### src/rtl/memory_pkg.sv
// Shared memory-subsystem types: arbiter FSM states and the one-bit grant index.
package memory_pkg;

    typedef enum logic [1:0] {
        IDLE   = 2'd0,
        GRANT0 = 2'd1,
        GRANT1 = 2'd2
    } arb_state_e;

    typedef logic [0:0] grant_t;

    function automatic arb_state_e grant_state(input grant_t g);
        return (g == grant_t'(1)) ? GRANT1 : GRANT0;
    endfunction

endpackage

### src/rtl/wishbone_if.sv
// Classic Wishbone bus bundle; "primary" drives the cycle, "secondary" answers it.
interface wishbone_if #(
    parameter int DATA_SIZE = 32,
    parameter int BYTE_SIZE = 8,
    parameter int ADDR_SIZE = 32
);
    localparam int SEL_SIZE = DATA_SIZE / BYTE_SIZE;

    // Handshake: a cycle is requested while cyc & stb are high; the primary keeps
    // cyc, stb, we, sel, addr and dat_o_p stable until it samples ack high, and ack
    // is a one-cycle completion strobe qualifying dat_i_p on reads.
    logic                 cyc;
    logic                 stb;
    logic                 we;
    logic [SEL_SIZE-1:0]  sel;
    logic [ADDR_SIZE-1:0] addr;
    logic [DATA_SIZE-1:0] dat_o_p;
    logic [DATA_SIZE-1:0] dat_i_p;
    logic                 ack;

    modport primary (
        output cyc, stb, we, sel, addr, dat_o_p,
        input  ack, dat_i_p
    );

    modport secondary (
        input  cyc, stb, we, sel, addr, dat_o_p,
        output ack, dat_i_p
    );

endinterface

### src/rtl/rr_arbiter2.sv
// Two-way round-robin pick: on a tie the port that was not served last wins.
module rr_arbiter2
    import memory_pkg::*;
(
    input  logic   req0,
    input  logic   req1,
    input  grant_t last_grant,
    output logic   valid,
    output grant_t grant
);

    always_comb begin
        valid = req0 | req1;
        grant = grant_t'(0);
        if (req0 && req1) begin
            grant = ~last_grant;
        end else if (req1) begin
            grant = grant_t'(1);
        end
    end

endmodule

### src/rtl/cache_arbiter.sv
// Two-requester Wishbone arbiter in front of the cache port, one transaction per grant.
// Optional grant watchdog enabled by defining CACHE_ARBITER_TIMEOUT_EN.
module cache_arbiter
    import memory_pkg::*;
#(
    parameter int DATA_SIZE      = 32,
    parameter int BYTE_SIZE      = 8,
    parameter int ADDR_SIZE      = 32,
    parameter int TIMEOUT_CYCLES = 64
) (
    input  logic          clock,
    input  logic          reset,
    wishbone_if.secondary wb_if_p0,
    wishbone_if.secondary wb_if_p1,
    wishbone_if.primary   wb_if_s,
    output logic          timeout,
    output arb_state_e    state_dbg
);

    if ((DATA_SIZE % BYTE_SIZE) != 0 || ADDR_SIZE < 1 || TIMEOUT_CYCLES < 1) begin : g_bad_cfg
        $error("cache_arbiter: inconsistent DATA_SIZE/BYTE_SIZE/ADDR_SIZE/TIMEOUT_CYCLES");
    end

    arb_state_e state, state_next;
    grant_t     last_grant, last_grant_next;
    logic       req0, req1;
    logic       pick_valid;
    grant_t     pick;
    logic       expire;

    assign req0 = wb_if_p0.cyc & wb_if_p0.stb;
    assign req1 = wb_if_p1.cyc & wb_if_p1.stb;

    rr_arbiter2 u_rr (
        .req0       (req0),
        .req1       (req1),
        .last_grant (last_grant),
        .valid      (pick_valid),
        .grant      (pick)
    );

    always_ff @(posedge clock) begin
        if (reset) begin
            state      <= IDLE;
            last_grant <= grant_t'(1);
        end else begin
            state      <= state_next;
            last_grant <= last_grant_next;
        end
    end

    // A grant ends on ack, on the owner dropping cyc, or on watchdog expiry.
    always_comb begin
        state_next      = state;
        last_grant_next = last_grant;
        case (state)
            IDLE: begin
                if (pick_valid) state_next = grant_state(pick);
            end
            GRANT0: begin
                if (wb_if_s.ack || !wb_if_p0.cyc || expire) begin
                    state_next      = IDLE;
                    last_grant_next = grant_t'(0);
                end
            end
            GRANT1: begin
                if (wb_if_s.ack || !wb_if_p1.cyc || expire) begin
                    state_next      = IDLE;
                    last_grant_next = grant_t'(1);
                end
            end
            default: state_next = IDLE;
        endcase
    end

    always_comb begin
        wb_if_s.cyc     = 1'b0;
        wb_if_s.stb     = 1'b0;
        wb_if_s.we      = 1'b0;
        wb_if_s.sel     = '0;
        wb_if_s.addr    = '0;
        wb_if_s.dat_o_p = '0;
        wb_if_p0.ack    = 1'b0;
        wb_if_p1.ack    = 1'b0;
        case (state)
            GRANT0: begin
                wb_if_s.cyc     = wb_if_p0.cyc;
                wb_if_s.stb     = wb_if_p0.stb;
                wb_if_s.we      = wb_if_p0.we;
                wb_if_s.sel     = wb_if_p0.sel;
                wb_if_s.addr    = wb_if_p0.addr;
                wb_if_s.dat_o_p = wb_if_p0.dat_o_p;
                wb_if_p0.ack    = wb_if_s.ack;
            end
            GRANT1: begin
                wb_if_s.cyc     = wb_if_p1.cyc;
                wb_if_s.stb     = wb_if_p1.stb;
                wb_if_s.we      = wb_if_p1.we;
                wb_if_s.sel     = wb_if_p1.sel;
                wb_if_s.addr    = wb_if_p1.addr;
                wb_if_s.dat_o_p = wb_if_p1.dat_o_p;
                wb_if_p1.ack    = wb_if_s.ack;
            end
            default: ;
        endcase
    end

    // Read data is shared; only the acked port treats it as valid.
    assign wb_if_p0.dat_i_p = wb_if_s.dat_i_p;
    assign wb_if_p1.dat_i_p = wb_if_s.dat_i_p;
    assign state_dbg        = state;

`ifdef CACHE_ARBITER_TIMEOUT_EN
    localparam int CNT_W = $clog2(TIMEOUT_CYCLES + 1);
    logic [CNT_W-1:0] wd_cnt;

    assign expire = (state != IDLE) && !wb_if_s.ack &&
                    (wd_cnt == CNT_W'(TIMEOUT_CYCLES - 1));

    always_ff @(posedge clock) begin
        if (reset) begin
            wd_cnt  <= '0;
            timeout <= 1'b0;
        end else begin
            if (state == IDLE) begin
                wd_cnt <= '0;
            end else if (!wb_if_s.ack) begin
                wd_cnt <= wd_cnt + CNT_W'(1);
            end
            if (expire) timeout <= 1'b1;
        end
    end
`else
    assign expire  = 1'b0;
    assign timeout = 1'b0;
`endif

endmodule
### src/flat_wrapper.sv
// flat-port wrapper written by rule: the top's interface ports become plain ports
module cache_arbiter_flat import memory_pkg::*;
#(
    parameter int DATA_SIZE      = 32,
    parameter int BYTE_SIZE      = 8,
    parameter int ADDR_SIZE      = 32,
    parameter int TIMEOUT_CYCLES = 64
)
  (clock, reset, timeout, state_dbg, wb_if_p0_cyc, wb_if_p0_stb, wb_if_p0_we, wb_if_p0_sel, wb_if_p0_addr, wb_if_p0_dat_o_p, wb_if_p0_ack, wb_if_p0_dat_i_p, wb_if_p1_cyc, wb_if_p1_stb, wb_if_p1_we, wb_if_p1_sel, wb_if_p1_addr, wb_if_p1_dat_o_p, wb_if_p1_ack, wb_if_p1_dat_i_p, wb_if_s_cyc, wb_if_s_stb, wb_if_s_we, wb_if_s_sel, wb_if_s_addr, wb_if_s_dat_o_p, wb_if_s_ack, wb_if_s_dat_i_p);
  wishbone_if #(.DATA_SIZE(DATA_SIZE), .BYTE_SIZE(BYTE_SIZE), .ADDR_SIZE(ADDR_SIZE)) wb_if_p0_i ();
  wishbone_if #(.DATA_SIZE(DATA_SIZE), .BYTE_SIZE(BYTE_SIZE), .ADDR_SIZE(ADDR_SIZE)) wb_if_p1_i ();
  wishbone_if #(.DATA_SIZE(DATA_SIZE), .BYTE_SIZE(BYTE_SIZE), .ADDR_SIZE(ADDR_SIZE)) wb_if_s_i ();
  input  logic clock;
  input  logic reset;
  output logic timeout;
  output arb_state_e state_dbg;
  input wire logic [$bits(wb_if_p0_i.cyc)-1:0] wb_if_p0_cyc;
  input wire logic [$bits(wb_if_p0_i.stb)-1:0] wb_if_p0_stb;
  input wire logic [$bits(wb_if_p0_i.we)-1:0] wb_if_p0_we;
  input wire logic [$bits(wb_if_p0_i.sel)-1:0] wb_if_p0_sel;
  input wire logic [$bits(wb_if_p0_i.addr)-1:0] wb_if_p0_addr;
  input wire logic [$bits(wb_if_p0_i.dat_o_p)-1:0] wb_if_p0_dat_o_p;
  output wire logic [$bits(wb_if_p0_i.ack)-1:0] wb_if_p0_ack;
  output wire logic [$bits(wb_if_p0_i.dat_i_p)-1:0] wb_if_p0_dat_i_p;
  input wire logic [$bits(wb_if_p1_i.cyc)-1:0] wb_if_p1_cyc;
  input wire logic [$bits(wb_if_p1_i.stb)-1:0] wb_if_p1_stb;
  input wire logic [$bits(wb_if_p1_i.we)-1:0] wb_if_p1_we;
  input wire logic [$bits(wb_if_p1_i.sel)-1:0] wb_if_p1_sel;
  input wire logic [$bits(wb_if_p1_i.addr)-1:0] wb_if_p1_addr;
  input wire logic [$bits(wb_if_p1_i.dat_o_p)-1:0] wb_if_p1_dat_o_p;
  output wire logic [$bits(wb_if_p1_i.ack)-1:0] wb_if_p1_ack;
  output wire logic [$bits(wb_if_p1_i.dat_i_p)-1:0] wb_if_p1_dat_i_p;
  output wire logic [$bits(wb_if_s_i.cyc)-1:0] wb_if_s_cyc;
  output wire logic [$bits(wb_if_s_i.stb)-1:0] wb_if_s_stb;
  output wire logic [$bits(wb_if_s_i.we)-1:0] wb_if_s_we;
  output wire logic [$bits(wb_if_s_i.sel)-1:0] wb_if_s_sel;
  output wire logic [$bits(wb_if_s_i.addr)-1:0] wb_if_s_addr;
  output wire logic [$bits(wb_if_s_i.dat_o_p)-1:0] wb_if_s_dat_o_p;
  input wire logic [$bits(wb_if_s_i.ack)-1:0] wb_if_s_ack;
  input wire logic [$bits(wb_if_s_i.dat_i_p)-1:0] wb_if_s_dat_i_p;
  assign wb_if_p0_i.cyc = wb_if_p0_cyc;
  assign wb_if_p0_i.stb = wb_if_p0_stb;
  assign wb_if_p0_i.we = wb_if_p0_we;
  assign wb_if_p0_i.sel = wb_if_p0_sel;
  assign wb_if_p0_i.addr = wb_if_p0_addr;
  assign wb_if_p0_i.dat_o_p = wb_if_p0_dat_o_p;
  assign wb_if_p0_ack = wb_if_p0_i.ack;
  assign wb_if_p0_dat_i_p = wb_if_p0_i.dat_i_p;
  assign wb_if_p1_i.cyc = wb_if_p1_cyc;
  assign wb_if_p1_i.stb = wb_if_p1_stb;
  assign wb_if_p1_i.we = wb_if_p1_we;
  assign wb_if_p1_i.sel = wb_if_p1_sel;
  assign wb_if_p1_i.addr = wb_if_p1_addr;
  assign wb_if_p1_i.dat_o_p = wb_if_p1_dat_o_p;
  assign wb_if_p1_ack = wb_if_p1_i.ack;
  assign wb_if_p1_dat_i_p = wb_if_p1_i.dat_i_p;
  assign wb_if_s_cyc = wb_if_s_i.cyc;
  assign wb_if_s_stb = wb_if_s_i.stb;
  assign wb_if_s_we = wb_if_s_i.we;
  assign wb_if_s_sel = wb_if_s_i.sel;
  assign wb_if_s_addr = wb_if_s_i.addr;
  assign wb_if_s_dat_o_p = wb_if_s_i.dat_o_p;
  assign wb_if_s_i.ack = wb_if_s_ack;
  assign wb_if_s_i.dat_i_p = wb_if_s_dat_i_p;
  cache_arbiter #(.DATA_SIZE(DATA_SIZE), .BYTE_SIZE(BYTE_SIZE), .ADDR_SIZE(ADDR_SIZE), .TIMEOUT_CYCLES(TIMEOUT_CYCLES)) u_core (.clock(clock), .reset(reset), .wb_if_p0(wb_if_p0_i), .wb_if_p1(wb_if_p1_i), .wb_if_s(wb_if_s_i), .timeout(timeout), .state_dbg(state_dbg));
endmodule
### config.mk
export PLATFORM = asap7
export DESIGN_NAME = cache_arbiter_flat
export DESIGN_NICKNAME = d
export VERILOG_FILES = /design/src/rtl/memory_pkg.sv /design/src/rtl/wishbone_if.sv /design/src/rtl/rr_arbiter2.sv /design/src/rtl/cache_arbiter.sv /design/src/flat_wrapper.sv
export SDC_FILE = /design/constraint.sdc
export NUM_CORES = 1
export LEC_CHECK = 0
export ABC_CLOCK_PERIOD_IN_PS = 160
export BUFFER_PORTS_ARGS = -buffer_cell BUFx2_ASAP7_75t_R
export CORE_MARGIN = 1.2
export CORE_UTILIZATION = 27
export CORNER = BC
export CTS_BUF_LIST = BUFx16f_ASAP7_75t_R
export DETAILED_ROUTE_END_ITERATION = 8
export PLACE_DENSITY = 0.91
export SYNTH_ARGS = -nofsm -noshare
export SYNTH_HDL_FRONTEND = slang
export SYNTH_SLANG_ARGS = --single-unit
### constraint.sdc
# times in ps, capacitances in fF
create_clock -name clock -period 160 [get_ports clock]
set_input_delay 16 -clock clock [delete_from_list [all_inputs] [get_ports clock]]
set_output_delay 16 -clock clock [all_outputs]
set_load 2 [all_outputs]
### asap7_excerpts/config.mk
# Some lines of asap7/config.mk
# A value set with ?= is a default, which the design's own settings replace.
export DONT_USE_CELLS          = *x1p*_ASAP7* *xp*_ASAP7*
export DONT_USE_CELLS          += SDF* ICG*
export PLACE_DENSITY ?= 0.60
export MIN_ROUTING_LAYER       ?= M2
export MIN_CLK_ROUTING_LAYER   ?= M4
export MAX_ROUTING_LAYER       ?= M7
### asap7_excerpts/tech.lef
# Some lines of asap7/lef/asap7_tech_1x_201209.lef
LAYER M1
  TYPE ROUTING ;
  DIRECTION VERTICAL ;
  PITCH 0.036 ;
  WIDTH 0.018 ;
END M1
LAYER M2
  TYPE ROUTING ;
  DIRECTION HORIZONTAL ;
  WIDTH 0.018 ;
  PITCH 0.045 0.036 ;
END M2
LAYER M3
  TYPE ROUTING ;
  DIRECTION VERTICAL ;
  PITCH 0.036 ;
  WIDTH 0.018 ;
END M3
LAYER M4
  TYPE ROUTING ;
  DIRECTION HORIZONTAL ;
  PITCH 0.048 ;
  WIDTH 0.024 ;
END M4
LAYER M5
  TYPE ROUTING ;
  DIRECTION VERTICAL ;
  PITCH 0.048 ;
  WIDTH 0.024 ;
END M5
LAYER M6
  TYPE ROUTING ;
  DIRECTION HORIZONTAL ;
  PITCH 0.064 ;
  WIDTH 0.032 ;
END M6
LAYER M7
  TYPE ROUTING ;
  DIRECTION VERTICAL ;
  PITCH 0.064 ;
  WIDTH 0.032 ;
  TYPE ROUTING ;
  DIRECTION VERTICAL ;
END M7
# Some lines of asap7/lef/asap7sc7p5t_28_R_1x_220121a.lef
SITE asap7sc7p5t
  CLASS CORE ;
  SIZE 0.054 BY 0.270 ;
END asap7sc7p5t
### asap7_excerpts/setRC.tcl
# Some lines of asap7/setRC.tcl
# Resistance in kohm and capacitance in fF, per um of wire. Final timing uses extracted values instead.
set_layer_rc -layer M2 -resistance 4.62311E-02 -capacitance 1.84542E-01
set_layer_rc -layer M3 -resistance 3.63251E-02 -capacitance 1.53955E-01
set_layer_rc -layer M4 -resistance 2.03083E-02 -capacitance 1.89434E-01
set_layer_rc -layer M5 -resistance 1.93005E-02 -capacitance 1.71593E-01
set_layer_rc -layer M6 -resistance 1.18619E-02 -capacitance 1.76146E-01
set_layer_rc -layer M7 -resistance 1.25311E-02 -capacitance 1.47030E-01
set_wire_rc -signal -resistance 3.23151E-02 -capacitance 1.73323E-01
set_wire_rc -clock -resistance 5.13971E-02 -capacitance 1.44549E-01
### asap7_excerpts/cells.lib
/* Parts of the Liberty data used for synthesis and timing (excerpt, values as in the source). It
   holds, for a selection of cell families, the type with the most instances after synthesis of the
   first run. Some cells of the worst setup path after synthesis of the first run are included.
   Delay tables are given for some arcs of that path, cut to the rows and columns near its slews and
   loads. Where several tables fit an arc's edges, the slowest sets its delay; tables that set no
   delay on this path are left out. Units and nominal conditions, the same in each file, are given
   once. Everything else is left out. */
/* asap7/lib/NLDM/asap7sc7p5t_AO_RVT_FF_nldm_211120.lib.gz */
library (asap7sc7p5t_AO_RVT_FF_nldm_211120) {
  delay_model : table_lookup;
  capacitive_load_unit (1,ff);
  leakage_power_unit : "1pW";
  time_unit : "1ps";
  voltage_unit : "1V";
  input_threshold_pct_fall : 50;
  input_threshold_pct_rise : 50;
  nom_temperature : 0;
  nom_voltage : 0.77;
  output_threshold_pct_fall : 50;
  output_threshold_pct_rise : 50;
  slew_lower_threshold_pct_fall : 10;
  slew_lower_threshold_pct_rise : 10;
  slew_upper_threshold_pct_fall : 90;
  slew_upper_threshold_pct_rise : 90;
  operating_conditions (PVT_0P77V_0C) {
    process : 1;
    temperature : 0;
    voltage : 0.77;
  }
  lu_table_template (delay_template_7x7_x1) {
    variable_1 : input_net_transition;
    variable_2 : total_output_net_capacitance;
  }
  cell (AO22x1_ASAP7_75t_R) {
    area : 0.13122;
    leakage_power () {
      value : 71.8776;
    }
    pin (Y) {
      direction : output;
      function : "(A1 * A2) + (B1 * B2)";
    }
    pin (A1) {
      direction : input;
      capacitance : 0.415121;
      rise_capacitance : 0.415121;
      fall_capacitance : 0.414887;
    }
    pin (A2) {
      direction : input;
      capacitance : 0.451093;
      rise_capacitance : 0.445555;
      fall_capacitance : 0.451093;
    }
    pin (B1) {
      direction : input;
      capacitance : 0.439486;
      rise_capacitance : 0.439486;
      fall_capacitance : 0.434294;
    }
    pin (B2) {
      direction : input;
      capacitance : 0.466129;
      rise_capacitance : 0.466129;
      fall_capacitance : 0.465552;
    }
  }
  cell (AO22x2_ASAP7_75t_R) {
    area : 0.1458;
    pin (Y) {
      direction : output;
      function : "(A1 * A2) + (B1 * B2)";
      timing () {
        related_pin : "B1";
        timing_sense : positive_unate;
        timing_type : combinational;
        when : "(!A1 * A2 * B2)";
        cell_fall (delay_template_7x7_x1) {
          index_1 ("5, 10, 20, 40");
          index_2 ("1.44, 2.88");
          values ( \
            "18.8397, 21.364", \
            "20.2553, 22.7792", \
            "23.4499, 25.9572", \
            "28.9483, 31.5174" \
          );
        }
      }
    }
    pin (A1) {
      direction : input;
      capacitance : 0.572704;
      rise_capacitance : 0.572704;
      fall_capacitance : 0.572347;
    }
    pin (A2) {
      direction : input;
      capacitance : 0.622443;
      rise_capacitance : 0.615006;
      fall_capacitance : 0.622443;
    }
    pin (B1) {
      direction : input;
      capacitance : 0.609381;
      rise_capacitance : 0.609381;
      fall_capacitance : 0.601837;
    }
    pin (B2) {
      direction : input;
      capacitance : 0.648766;
      rise_capacitance : 0.648766;
      fall_capacitance : 0.64873;
    }
  }
}
/* asap7/lib/NLDM/asap7sc7p5t_INVBUF_RVT_FF_nldm_220122.lib.gz */
library (asap7sc7p5t_INVBUF_RVT_FF_nldm_211120) {
  lu_table_template (delay_template_7x7_x1) {
    variable_1 : input_net_transition;
    variable_2 : total_output_net_capacitance;
  }
  cell (BUFx2_ASAP7_75t_R) {
    area : 0.0729;
    leakage_power () {
      value : 86.9786;
    }
    pin (Y) {
      direction : output;
      function : "A";
      timing () {
        related_pin : "A";
        timing_sense : positive_unate;
        timing_type : combinational;
        cell_fall (delay_template_7x7_x1) {
          index_1 ("5, 10");
          index_2 ("5.76, 11.52");
          values ( \
            "19.421, 26.363", \
            "21.0313, 27.9712" \
          );
        }
      }
    }
    pin (A) {
      direction : input;
      capacitance : 0.577042;
      rise_capacitance : 0.577042;
      fall_capacitance : 0.576706;
    }
  }
}
/* asap7/lib/NLDM/asap7sc7p5t_OA_RVT_FF_nldm_211120.lib.gz */
library (asap7sc7p5t_OA_RVT_FF_nldm_211120) {
  cell (OA21x2_ASAP7_75t_R) {
    area : 0.10206;
    leakage_power () {
      value : 118.393;
    }
    pin (Y) {
      direction : output;
      function : "(A1 * B) + (A2 * B)";
    }
    pin (A1) {
      direction : input;
      capacitance : 0.618357;
      rise_capacitance : 0.61012;
      fall_capacitance : 0.618357;
    }
    pin (A2) {
      direction : input;
      capacitance : 0.64849;
      rise_capacitance : 0.64849;
      fall_capacitance : 0.648421;
    }
    pin (B) {
      direction : input;
      capacitance : 0.636321;
      rise_capacitance : 0.636321;
      fall_capacitance : 0.629252;
    }
  }
}
/* asap7/lib/NLDM/asap7sc7p5t_SIMPLE_RVT_FF_nldm_211120.lib.gz */
library (asap7sc7p5t_SIMPLE_RVT_FF_nldm_250407) {
  lu_table_template (delay_template_7x7) {
    variable_1 : input_net_transition;
    variable_2 : total_output_net_capacitance;
  }
  cell (AND2x6_ASAP7_75t_R) {
    area : 0.17496;
    pin (Y) {
      direction : output;
      function : "(A * B)";
      timing () {
        related_pin : "B";
        timing_sense : positive_unate;
        timing_type : combinational;
        cell_fall (delay_template_7x7) {
          index_1 ("10, 20");
          index_2 ("5.76, 11.52");
          values ( \
            "18.8146, 21.8112", \
            "22.1465, 25.1313" \
          );
        }
      }
    }
    pin (A) {
      direction : input;
      capacitance : 1.12803;
      rise_capacitance : 1.12803;
      fall_capacitance : 1.10538;
    }
    pin (B) {
      direction : input;
      capacitance : 1.08689;
      rise_capacitance : 1.08558;
      fall_capacitance : 1.08689;
    }
  }
  cell (NAND2x1_ASAP7_75t_R) {
    area : 0.08748;
    cell_leakage_power : 73.0228;
    leakage_power () {
      value : 73.0228;
    }
    pin (Y) {
      direction : output;
      function : "(!A) + (!B)";
    }
    pin (A) {
      direction : input;
      capacitance : 1.07898;
      rise_capacitance : 1.07898;
      fall_capacitance : 1.04531;
    }
    pin (B) {
      direction : input;
      capacitance : 1.08055;
      rise_capacitance : 1.07894;
      fall_capacitance : 1.08055;
    }
  }
}
/* asap7/lib/NLDM/asap7sc7p5t_SEQ_RVT_FF_nldm_220123.lib */
library (asap7sc7p5t_SEQ_RVT_FF_nldm_220123) {
  lu_table_template (delay_template_7x7) {
    variable_1 : input_net_transition;
    variable_2 : total_output_net_capacitance;
  }
  cell (DFFHQNx1_ASAP7_75t_R) {
    area : 0.2916;
    leakage_power () {
      value : 150.698;
    }
    pin (QN) {
      direction : output;
      function : "IQN";
      timing () {
        related_pin : "CLK";
        timing_sense : non_unate;
        timing_type : rising_edge;
        cell_rise (delay_template_7x7) {
          index_1 ("5, 10");
          index_2 ("2.88, 5.76, 11.52");
          values ( \
            "42.5329, 51.6495, 67.6078", \
            "44.0722, 53.2093, 69.1807" \
          );
        }
      }
    }
    pin (CLK) {
      direction : input;
      capacitance : 0.52201;
      rise_capacitance : 0.517449;
      fall_capacitance : 0.52201;
    }
    pin (D) {
      direction : input;
      capacitance : 0.62135;
      rise_capacitance : 0.62135;
      fall_capacitance : 0.619256;
    }
    ff (IQN,IQNN) {
      clocked_on : "CLK";
      next_state : "!D";
    }
  }
}
Cells and area after synthesis of the first run, for the excerpt's cell types
{"cell": "BUFx2", "count": 69, "total_area_um2": 5.030}
{"cell": "AO22x1", "count": 61, "total_area_um2": 8.004}
{"cell": "AO22x2", "count": 10, "total_area_um2": 1.458}
{"cell": "DFFHQNx1", "count": 3, "total_area_um2": 0.875}
{"cell": "OA21x2", "count": 3, "total_area_um2": 0.306}
{"cell": "NAND2x1", "count": 3, "total_area_um2": 0.262}
{"cell": "AND2x6", "count": 1, "total_area_um2": 0.175}
{"cell": "types not in the excerpt (17)", "count": 31, "total_area_um2": 3.033}
{"cell": "all cells", "count": 181, "total_area_um2": 19.144}

Slew, load and delay along the worst setup path after synthesis of the first run
OpenSTA, ideal clock, no wires.
{"block": "synth_path_start", "kind": "reg-to-output", "launch_clock_arrival_ps": 0.0}
{"cell": "DFFHQNx1", "pins": "CLK -> QN", "edges": "rise -> rise", "in_slew_ps": 0.0, "load_fF": 9.02, "arc_delay_ps": 59.1, "t_out_ps": 59.1}
{"cell": "INVx6", "pins": "A -> Y", "edges": "rise -> fall", "in_slew_ps": 60.3, "load_fF": 6.24, "arc_delay_ps": 12.2, "t_out_ps": 71.3}
{"cell": "AND2x6", "pins": "B -> Y", "edges": "fall -> fall", "in_slew_ps": 16.4, "load_fF": 5.06, "arc_delay_ps": 20.6, "t_out_ps": 91.8}
{"cell": "BUFx2", "pins": "A -> Y", "edges": "fall -> fall", "in_slew_ps": 10.0, "load_fF": 6.02, "arc_delay_ps": 21.3, "t_out_ps": 113.2}
{"cell": "AO22x2", "pins": "B1 -> Y", "edges": "fall -> fall", "in_slew_ps": 17.9, "load_fF": 2.00, "arc_delay_ps": 23.8, "t_out_ps": 136.9}
{"block": "synth_capture", "t_arrival_ps": 136.9, "t_required_ps": 144.0, "setup_slack_ps": 7.1}

==> results of run 1 <==
[worst register-to-register path, delay by kind of cell (launching register included)]
| kind | cells | stage delay, ps |
|---|---|---|
| AOI/OAI and AO/OA | 2 | 34 |
| buffers and inverters | 3 | 48 |
| DFF | 1 | 46 |
| and+or+nand+nor | 2 | 38 |
[flip-flops by register name, summed over array words and instances, names as in the netlist]
name / flops
u_core.state_dbg: 2
u_core.last_grant: 1
[where the power goes]
group | leakage (nW) | internal [mW] | switching [mW]
Combinational | 23.1 | 0.224 | 0.147
Clock | 0.995 | 0.171 | 0.0306
Sequential | 0.539 | 0.0331 | 0.00311
Total | 24.6 | 0.429 | 0.181
[how the worst max path moves through the flow]
stage | from | to | slack (ps)
after detailed placement | u_core.state_dbg[1] | wb_if_s_we | -2
after global routing | u_core.state_dbg[0] | u_core.state_dbg[0] | -17
after floorplan | u_core.state_dbg[1] | wb_if_s_addr[10] | 7
after global placement | u_core.state_dbg[1] | wb_if_s_sel[1] | 0.2
after CTS | u_core.state_dbg[1] | wb_if_s_addr[24] | -14
final | u_core.state_dbg[0] | wb_if_s_dat_o_p[11] | -14
[cell type report]
type	count	area (sq um)	area share (%)
tie	1	0.0437	0.122
multi-input combinational	97	13.1	36.4
tap	60	1.75	4.88
clock inverter	1	0.0437	0.122
clock buffer	3	0.962	2.68
timing repair buffer	232	18.8	52.4
sequential	3	0.904	2.52
inverter	5	0.321	0.894
[metrics by stage]
step,std cells,power [mW]
5_1_grt,402,0.627
4_1_cts,398,0.586
2_1_floorplan,181,0.233
3_3_place_gp,387,0.336
3_5_place_dp,387,0.339
6_report,402,0.609
[synthesized netlist by cell type]
library cell,count
BUFx2,69
AO22x1,61
AO22x2,10
BUFx3,10
DFFHQNx1,3
INVx1,3
NAND2x1,3
OA21x2,3
AND3x1,2
OAI21x1,2
OR4x1,2
AND2x2,1
AND2x4,1
AND2x6,1
AND5x1,1
AO21x1,1
AO221x1,1
AO31x2,1
AO32x2,1
INVx3,1
INVx6,1
NAND2x2,1
NOR2x1,1
TIELOx1,1
[timing repair]
action / 4_1_cts / 5_1_grt
gates cloned: 3 / 2
gates resized for setup: 69 / 37
setup endpoints to repair: 71 / 74
setup buffers: 4 / 2
pin swaps: 4 / 33
[logic make-up after synthesis]
kind of cell	Yosys count	share of synthesized area, %
AND/OR/NAND/NOR	13	7.31
other	1	0.228
AO/OA/AOI/OAI	80	55.4
buffers and inverters	84	32.5
flip-flops	3	4.57
[routing by layer]
metal  up-vias  part of all wire, %  GRT usage (%)
M7           -                    0              0
M6           0                  1.5           1.81
M5          41                   14           6.84
M4         189                   17           6.02
M3         303                   40           18.2
M2        1216                   26           15.5
M1         947                    -              -
==> flow_summary.ini, run 1 <==
[worst_setup_path]
rr_worst_depth = 7
crit_slowest_cell = DFFHQNx2
worstPathCellList = INVx3 -> AND2x4 -> BUFx12f -> AO22x2 -> BUFx3
path_max_fanout = 30
critPathTopFamily = flip-flops
slowest_delay_ps = 45
cp.buffers_inverters = 3
critPathCaptureType = output pin
crit_type = reg2out
crit_required_ps = 144
critical_path.startpoint_type = register
cp.depth = 5
r2r_end = u_core.state_dbg[0]
reg2reg_from = u_core.state_dbg[0]
cp.arrival_ps = 158
regToRegSetupSlack_ps = -14

[yosys]
synth_area_leader_cell = AO22x1
syn_inst = 181
netlist.area_leader.share_pct = 41.8
ys_seq_area_share_pct = 4.57
synthTopCellsByArea = AO22x1 (42%), BUFx2 (26%), AO22x2 (7.6%)
syn-mean-instance-area_sq_um = 0.106
synth_seq_cells = 3
yosys_warnings = 1
synth.distinct_cells = 24
synth_area_sq_um = 19.1
postSynthNetCount = 358

[detailed_routing]
firstDrtPassIters = 2
wl_m4_um = 182
vias = 2696
wl_per_cell_um = 2.60
drc = 0
via_per_inst = 6.71
m3WireLength_um = 424
first_iter_violations = 30
postRouteAntennaNets = 0
finalWirelength_um = 1050
drt-m2-wl_um = 273

[place]
place_congestion = 0.573
portBuffers = 219
place_ws_ps = -2.12
placed_cell_area_sq_um = 31.7
dp_hpwl_um = 836

[cells_and_area]
n_fill_cell = 329
diodes = 0
nNetsFinal = 520
layout_commonest_cell = BUFx2
final_cell_area_sq_um = 35.9
layout_common_cells = BUFx2 (157), BUFx3 (65), AO22x2 (41)
layout-drive-gt1-share_pct = 85.7
syn_to_final_growth_pct = 87.4
fin_util_pct = 52.9

[die]
die_h_um = 10.8
initial_core_util_pct = 28.2
core_sq_um = 67.8
die-area_sq_um = 117
die_w_um = 10.8
pin_count = 317
num_rows = 30

[timing]
maxClockFrequency_mhz = 5740
fin_skew_ps = 0.486
tightest_slew_ps = 31.6
setup-tns-final_ps = -791
rsz0062_at_grt = true
maxSlewViolCount = 0
hold_viol = 0
setup_slack_ps = -14.3
hold_ws_ps = 17.0
slew_headroom_pct = 90.1
min_period_ps = 174
setup_viol = 74
period_share_pct = 109

[global_routing]
globalRoute.totalOverflow = 0
grt_pass1_vias = 2692
grt.total_usage_pct = 9.63
grt_pass1_wl_um = 1390
grt_max_degree = 36

[status]
status = complete, but fails checks
violations = negative setup slack

[worst_hold_path]
hold_start = reset
hold_path.class = in2reg
hold-path-cell-count = 3
min_delay_worst_endpoint = u_core.state_dbg[0]

[power_and_ir_drop]
p_leak_nw = 24.6
p_per_area_nw_per_um2 = 17000
ir_drop_v = 0.00530

[clock_network]
clk_path_buf_depth = 2
hold_buffers = 0
clkSinkCount = 3
cts_tree = done
numCtsBuffers = 3
clk_latency_ps = 26
clock-root-buffer = BUFx16f
clk_pin_slew_ps = 5
cts_htree_levels = 1

[run]
max_cap_viol_count = 0
Power figures use the tool's default switching activity.
==> run 2: changes to the inputs <==
--- a/config.mk
+++ b/config.mk
@@ -12,7 +12,7 @@
 export CORNER = BC
 export CTS_BUF_LIST = BUFx16f_ASAP7_75t_R
 export DETAILED_ROUTE_END_ITERATION = 8
-export PLACE_DENSITY = 0.91
+export PLACE_DENSITY = 0.9
 export SYNTH_ARGS = -nofsm -noshare
 export SYNTH_HDL_FRONTEND = slang
 export SYNTH_SLANG_ARGS = --single-unit
==> run 2 against run 1 <==
Against the previous run:
- the run still ends with negative setup slack unresolved
- highest routed layer unchanged
- worst hold slack improved by 0.40 ps
- non-clock buffer count up 4
- first-iteration DRC count is 27% lower
- utilization increased by 5.2 points
- final cell count increased by 4.0%
- die area stayed put
==> flow_summary.ini, run 2 (synthesis results as in run 1) <==
[clock_network]
clock-root-buffer = BUFx16f
cts_htree_levels = 1
clk_latency_ps = 26
hold_buffers = 0
numCtsBuffers = 3
clkSinkCount = 3
clk_pin_slew_ps = 5
cts_tree = done
clk_path_buf_depth = 2

[global_routing]
grt_pass1_wl_um = 1600
grt_pass1_vias = 2884
globalRoute.totalOverflow = 0
grt.total_usage_pct = 11.3
grt_max_degree = 11

[timing]
maxClockFrequency_mhz = 5670
setup_slack_ps = -16.3
tightest_slew_ps = 31.3
slew_headroom_pct = 90.2
min_period_ps = 176
fin_skew_ps = 0.643
period_share_pct = 110
setup_viol = 75
maxSlewViolCount = 0
rsz0062_at_grt = true
hold_viol = 0

[worst_setup_path]
path_max_fanout = 9
reg2reg_from = u_core.state_dbg[1]
critPathCaptureType = output pin
slowest_delay_ps = 47
crit_slowest_cell = DFFHQNx2
critPathTopFamily = flip-flops
cp.arrival_ps = 160
critical_path.startpoint_type = register
crit_required_ps = 144
crit_type = reg2out
worstPathCellList = BUFx6f -> INVx8 -> AND2x4 -> AO22x2 -> BUFx3
cp.buffers_inverters = 3
crit_start = u_core.state_dbg[1]

[place]
portBuffers = 219
placed_cell_area_sq_um = 31.5
place_congestion = 0.663
dp_hpwl_um = 825
place_ws_ps = -0.898

[detailed_routing]
vias = 2822
via_per_inst = 6.75
finalWirelength_um = 1190
firstDrtPassIters = 3
drc = 0
wl_per_cell_um = 2.84
first_iter_violations = 22
postRouteAntennaNets = 0

[cells_and_area]
largest_register_ffs = 2
layout_commonest_cell = BUFx2
n_fill_cell = 351
syn_to_final_growth_pct = 106
diodes = 0
final_cell_area_sq_um = 39.4
layout_common_cells = BUFx2 (147), BUFx3 (69), AO22x2 (67)
nNetsFinal = 536
layout-drive-gt1-share_pct = 93.6

[power_and_ir_drop]
p_per_area_nw_per_um2 = 17200
p_leak_nw = 29.4
ir_drop_v = 0.00507
power_mw = 0.680

[die]
die_h_um = 10.8
die_w_um = 10.8
num_rows = 30
pin_count = 317
core_sq_um = 67.8
die-area_sq_um = 117
initial_core_util_pct = 28.2

[status]
violations = negative setup slack
status = complete, but fails checks

[worst_hold_path]
hold_start = reset
hold_path.class = in2reg

[run]
max_cap_viol_count = 0
-- run 2: cell types whose count changed in the layout (fill, tap and decap cells not counted), sizes merged --
cell and delta:
BUF +4, INV +1, AND2 +11
-- run 2: cell type report --
class	count	area, sq um	area share, %
multi-input combinational	108	15.1	38.2
clock inverter	1	0.0437	0.111
clock buffer	3	0.962	2.44
tap	60	1.75	4.44
sequential	3	0.904	2.29
timing repair buffer	236	20.2	51.2
inverter	5	0.350	0.887
timing repair inverter	1	0.117	0.296
tie	1	0.0437	0.111
-- run 2: metal layers --
layer	share of wire (%)	routed length, um	GRT usage [%]	vias to the layer above
M7	0	0	0	-
M6	1.0	12	1.36	0
M5	13	156	6.95	35
M4	16	190	6.52	179
M3	39	463	20.0	310
M2	31	365	21.6	1308
M1	-	-	-	990
-- run 2: tightest hold or removal path: stages --
cell    delay [ps]
BUFx2           11
INVx1            9
AO31x2          15
-- run 2: worst paths after layout --
kind,endpoint,slack [ps],cells after the start
min reg2reg,u_core.last_grant,55,2
max reg2reg,u_core.state_dbg[0],-10,6
min,u_core.state_dbg[0],17,3
max,wb_if_s_addr[19],-16,5
-- run 2: per-stage QoR --
step	hold WS [ps]	util, %	setup TNS [ps]	std cells
after floorplan	27.0	-	0	181
after global placement	32.1	46.5	-0.332	386
after detailed placement	32.1	46.5	-3.52	386
after CTS	17.1	56.3	-851	416
after global routing	18.0	58.2	-1295	418
final	17.4	58.2	-1007	418
-- run 2: timing repair --
item,in CTS,in global routing
setup buffers,5,0
endpoints found under the setup margin,71,76
gates cloned,21,2
pin swaps,29,24
resized for setup,128,46
-- run 2: power breakdown --
group / internal (mW) / switching, mW
combinational: 0.269 / 0.172
sequential: 0.0331 / 0.00364
clock: 0.171 / 0.0305
total: 0.474 / 0.206
==> run 3: changes to the inputs <==
--- a/config.mk
+++ b/config.mk
@@ -8,11 +8,14 @@
 export ABC_CLOCK_PERIOD_IN_PS = 160
 export BUFFER_PORTS_ARGS = -buffer_cell BUFx2_ASAP7_75t_R
 export CORE_MARGIN = 1.2
-export CORE_UTILIZATION = 27
+export CORE_UTILIZATION = 28
 export CORNER = BC
 export CTS_BUF_LIST = BUFx16f_ASAP7_75t_R
 export DETAILED_ROUTE_END_ITERATION = 8
 export PLACE_DENSITY = 0.9
+export SLEW_MARGIN = 30
 export SYNTH_ARGS = -nofsm -noshare
 export SYNTH_HDL_FRONTEND = slang
+export SYNTH_HIERARCHICAL = 1
+export SYNTH_MINIMUM_KEEP_SIZE = 0
 export SYNTH_SLANG_ARGS = --single-unit
==> run 3 against run 2 <==
Against the previous run:
- the flow still finishes with violations (negative setup slack)
- clock-buffer cell count unchanged
- clock skew decreased by 0.099 ps
- combinational power shrank 36%
- setup slack got worse by 6.3 ps
- area after synthesis up 5.9%
- sequential share of layout area is 0.23 points higher
- die area is 1.7% higher
- clock power barely moved
- utilization down 5.7 points
- largest power group unchanged
==> flow_summary.ini, run 3 <==
[worst_setup_path]
worstPathCellList = AND2x4 -> BUFx12f -> AO22x2 -> BUFx3
slowest_delay_ps = 51
r2r_end = u_core/last_grant
regToRegSetupSlack_ps = 13
crit_required_ps = 144
reg2reg_from = u_core/state_dbg[0]
crit_slowest_cell = DFFHQNx2
rr_worst_depth = 5
crit_start = u_core/state_dbg[0]
cp.arrival_ps = 167
crit_type = reg2out
path_max_fanout = 27
critPathCaptureType = output pin
critical_path.startpoint_type = register

[cells_and_area]
diodes = 0
n_fill_cell = 335
largest_register_ffs = 2
layout_commonest_cell = BUFx2
layout-drive-gt1-share_pct = 94.3
nNetsFinal = 514
fin_cells = 396
syn_to_final_growth_pct = 76.6
layout_common_cells = BUFx2 (148), BUFx3 (72), AO22x2 (70)
final_cell_area_sq_um = 35.8

[run]
max_cap_viol_count = 0

[status]
status = complete, but fails checks
violations = negative setup slack

[yosys]
synth-simple-area-share_pct = 6.47
synth_area_sq_um = 20.3
synthXorXnorAreaFrac_pct = 0
synth_adder_area_share_pct = 0
netlist.area_leader.share_pct = 50.3
synth.distinct_cells = 22
synth_seq_cells = 3
synthTopCellsByCount = AO22x2 (70), BUFx2 (65), BUFx6f (8)
synth_comb_area_leader = compound AO/OA/AOI/OAI gates
async_flop_share_pct = 0
postSynthNetCount = 358
synth_flop_cell = DFFHQNx1
yosys_warnings = 34
synth_most_common_cell = AO22x2
syn-mean-instance-area_sq_um = 0.112
syn_inst = 181
ys_seq_area_share_pct = 4.31
synth_area_leader_cell = AO22x2
synth_compound_gate_area_share_pct = 54.7
synthTopCellsByArea = AO22x2 (50%), BUFx2 (23%), BUFx6f (5.8%)

[worst_hold_path]
hold-path-cell-count = 3
hold_path.class = in2reg
min_delay_worst_endpoint = u_core/last_grant
hold_start = reset

[timing]
hold_viol = 0
slew_headroom_pct = 88.5
min_period_ps = 183
tightest_slew_ps = 37.0
setup_viol = 71
period_share_pct = 114
setup_slack_ps = -22.6
fin_skew_ps = 0.544
maxClockFrequency_mhz = 5480
rsz0062_at_grt = true
maxSlewViolCount = 0

[global_routing]
grt_pass1_wl_um = 1430
grt.total_usage_pct = 9.34
grt_pass1_vias = 2622
grt_max_degree = 28
globalRoute.totalOverflow = 0

[place]
dp_cells = 389
dp_hpwl_um = 855
place_congestion = 0.558
placed_cell_area_sq_um = 32.6
portBuffers = 219

[die]
initial_core_util_pct = 29.7
die_w_um = 10.9
core_sq_um = 68.2
die_h_um = 10.9
die-area_sq_um = 119
pin_count = 317
num_rows = 30

[detailed_routing]
finalWirelength_um = 991
first_iter_violations = 26
vias = 2639
via_per_inst = 6.66
wl_per_cell_um = 2.50
firstDrtPassIters = 2
drc = 0
postRouteAntennaNets = 0

[power_and_ir_drop]
p_per_area_nw_per_um2 = 14500
ir_drop_v = 0.00386
p_leak_nw = 26.0
power_mw = 0.521

[clock_network]
numCtsBuffers = 3
clk_path_buf_depth = 2
clock-root-buffer = BUFx16f
clkSinkCount = 3
clk_latency_ps = 26
cts_tree = done
hold_buffers = 0
clk_pin_slew_ps = 5
cts_htree_levels = 1
run 3: changes by cell type after synthesis, moves of 2 or more:
| cell | change |
|---|---|
| AO22x2 | +60 |
| NAND2x1 | -3 |
| BUFx3 | -3 |
| OR4x1 | -2 |
| AND4x1 | +4 |
| BUFx6f | +8 |
| BUFx2 | -4 |
| AO22x1 | -60 |
| AND2x2 | +2 |
run 3: worst max path at each step:
stage	endpoint	slack (ps)	cells after the start
finish	wb_if_s_dat_o_p[19]	-23	4
global route	wb_if_s_dat_o_p[11]	-24	5
CTS	wb_if_s_dat_o_p[14]	-16	5
detailed placement	wb_if_s_dat_o_p[11]	2	4
global placement	wb_if_s_dat_o_p[11]	5	5
floorplan	wb_if_s_addr[0]	20	4
run 3: cell families after synthesis:
logic type,Yosys count
compound gates,77
other cells,1
simple gates,13
flops,3
buf+inv,87
run 3: cell type report:
type | count | area, sq um | share of cell area (%)
Timing Repair Buffer | 231 | 19.3 | 53.8
Multi-Input combinational cell | 90 | 12.4 | 34.6
Tap cell | 60 | 1.75 | 4.88
Clock buffer | 3 | 0.962 | 2.69
Sequential cell | 3 | 0.904 | 2.52
Inverter | 7 | 0.437 | 1.22
Clock inverter | 1 | 0.0437 | 0.122
Tie cell | 1 | 0.0437 | 0.122
run 3: repair_timing:
action | 4_1_cts | 5_1_grt
setup endpoints to repair | 71 | 71
setup buffers | 1 | 0
resized for setup | 62 | 23
cloned | 0 | 2
pin swaps | 4 | 13
endpoints found under the hold margin | 0 | 0
run 3: where the power goes:
| part | internal [mW] | switching [mW] |
|---|---|---|
| Sequential | 0.0319 | 0.00314 |
| Clock | 0.171 | 0.0312 |
| Combinational | 0.178 | 0.105 |
run 3: metrics by stage:
stage | worst slack, ps | TNS (ps) | util, % | hold slack, ps
2_1_floorplan | 19.6 | 0 | - | 19.7
3_3_place_gp | 4.99 | 0 | 47.8 | 32.1
3_5_place_dp | 2.33 | 0 | 47.8 | 32.1
4_1_cts | -15.9 | -1020 | 51.5 | 6.51
5_1_grt | -23.7 | -1507 | 52.5 | 6.56
6_report | -22.6 | -1264 | 52.5 | 6.44
run 3: metal layers:
metal | up-vias | part of all wire (%) | GRT usage [%] | wire, um
M3 | 294 | 39 | 16.3 | 390
M1 | 925 | - | - | -
M7 | - | 0 | 0 | 0
M2 | 1199 | 29 | 16.7 | 285
M6 | 4 | 1.1 | 1.06 | 11
M4 | 187 | 18 | 6.15 | 179
M5 | 30 | 13 | 6.50 | 124
run 3: worst max-delay path: cells and delay by family (launching register included):
family	cells	cell delay, ps
buf+inv	2	29
compound gates	1	27
simple gates	1	23
flops	1	51
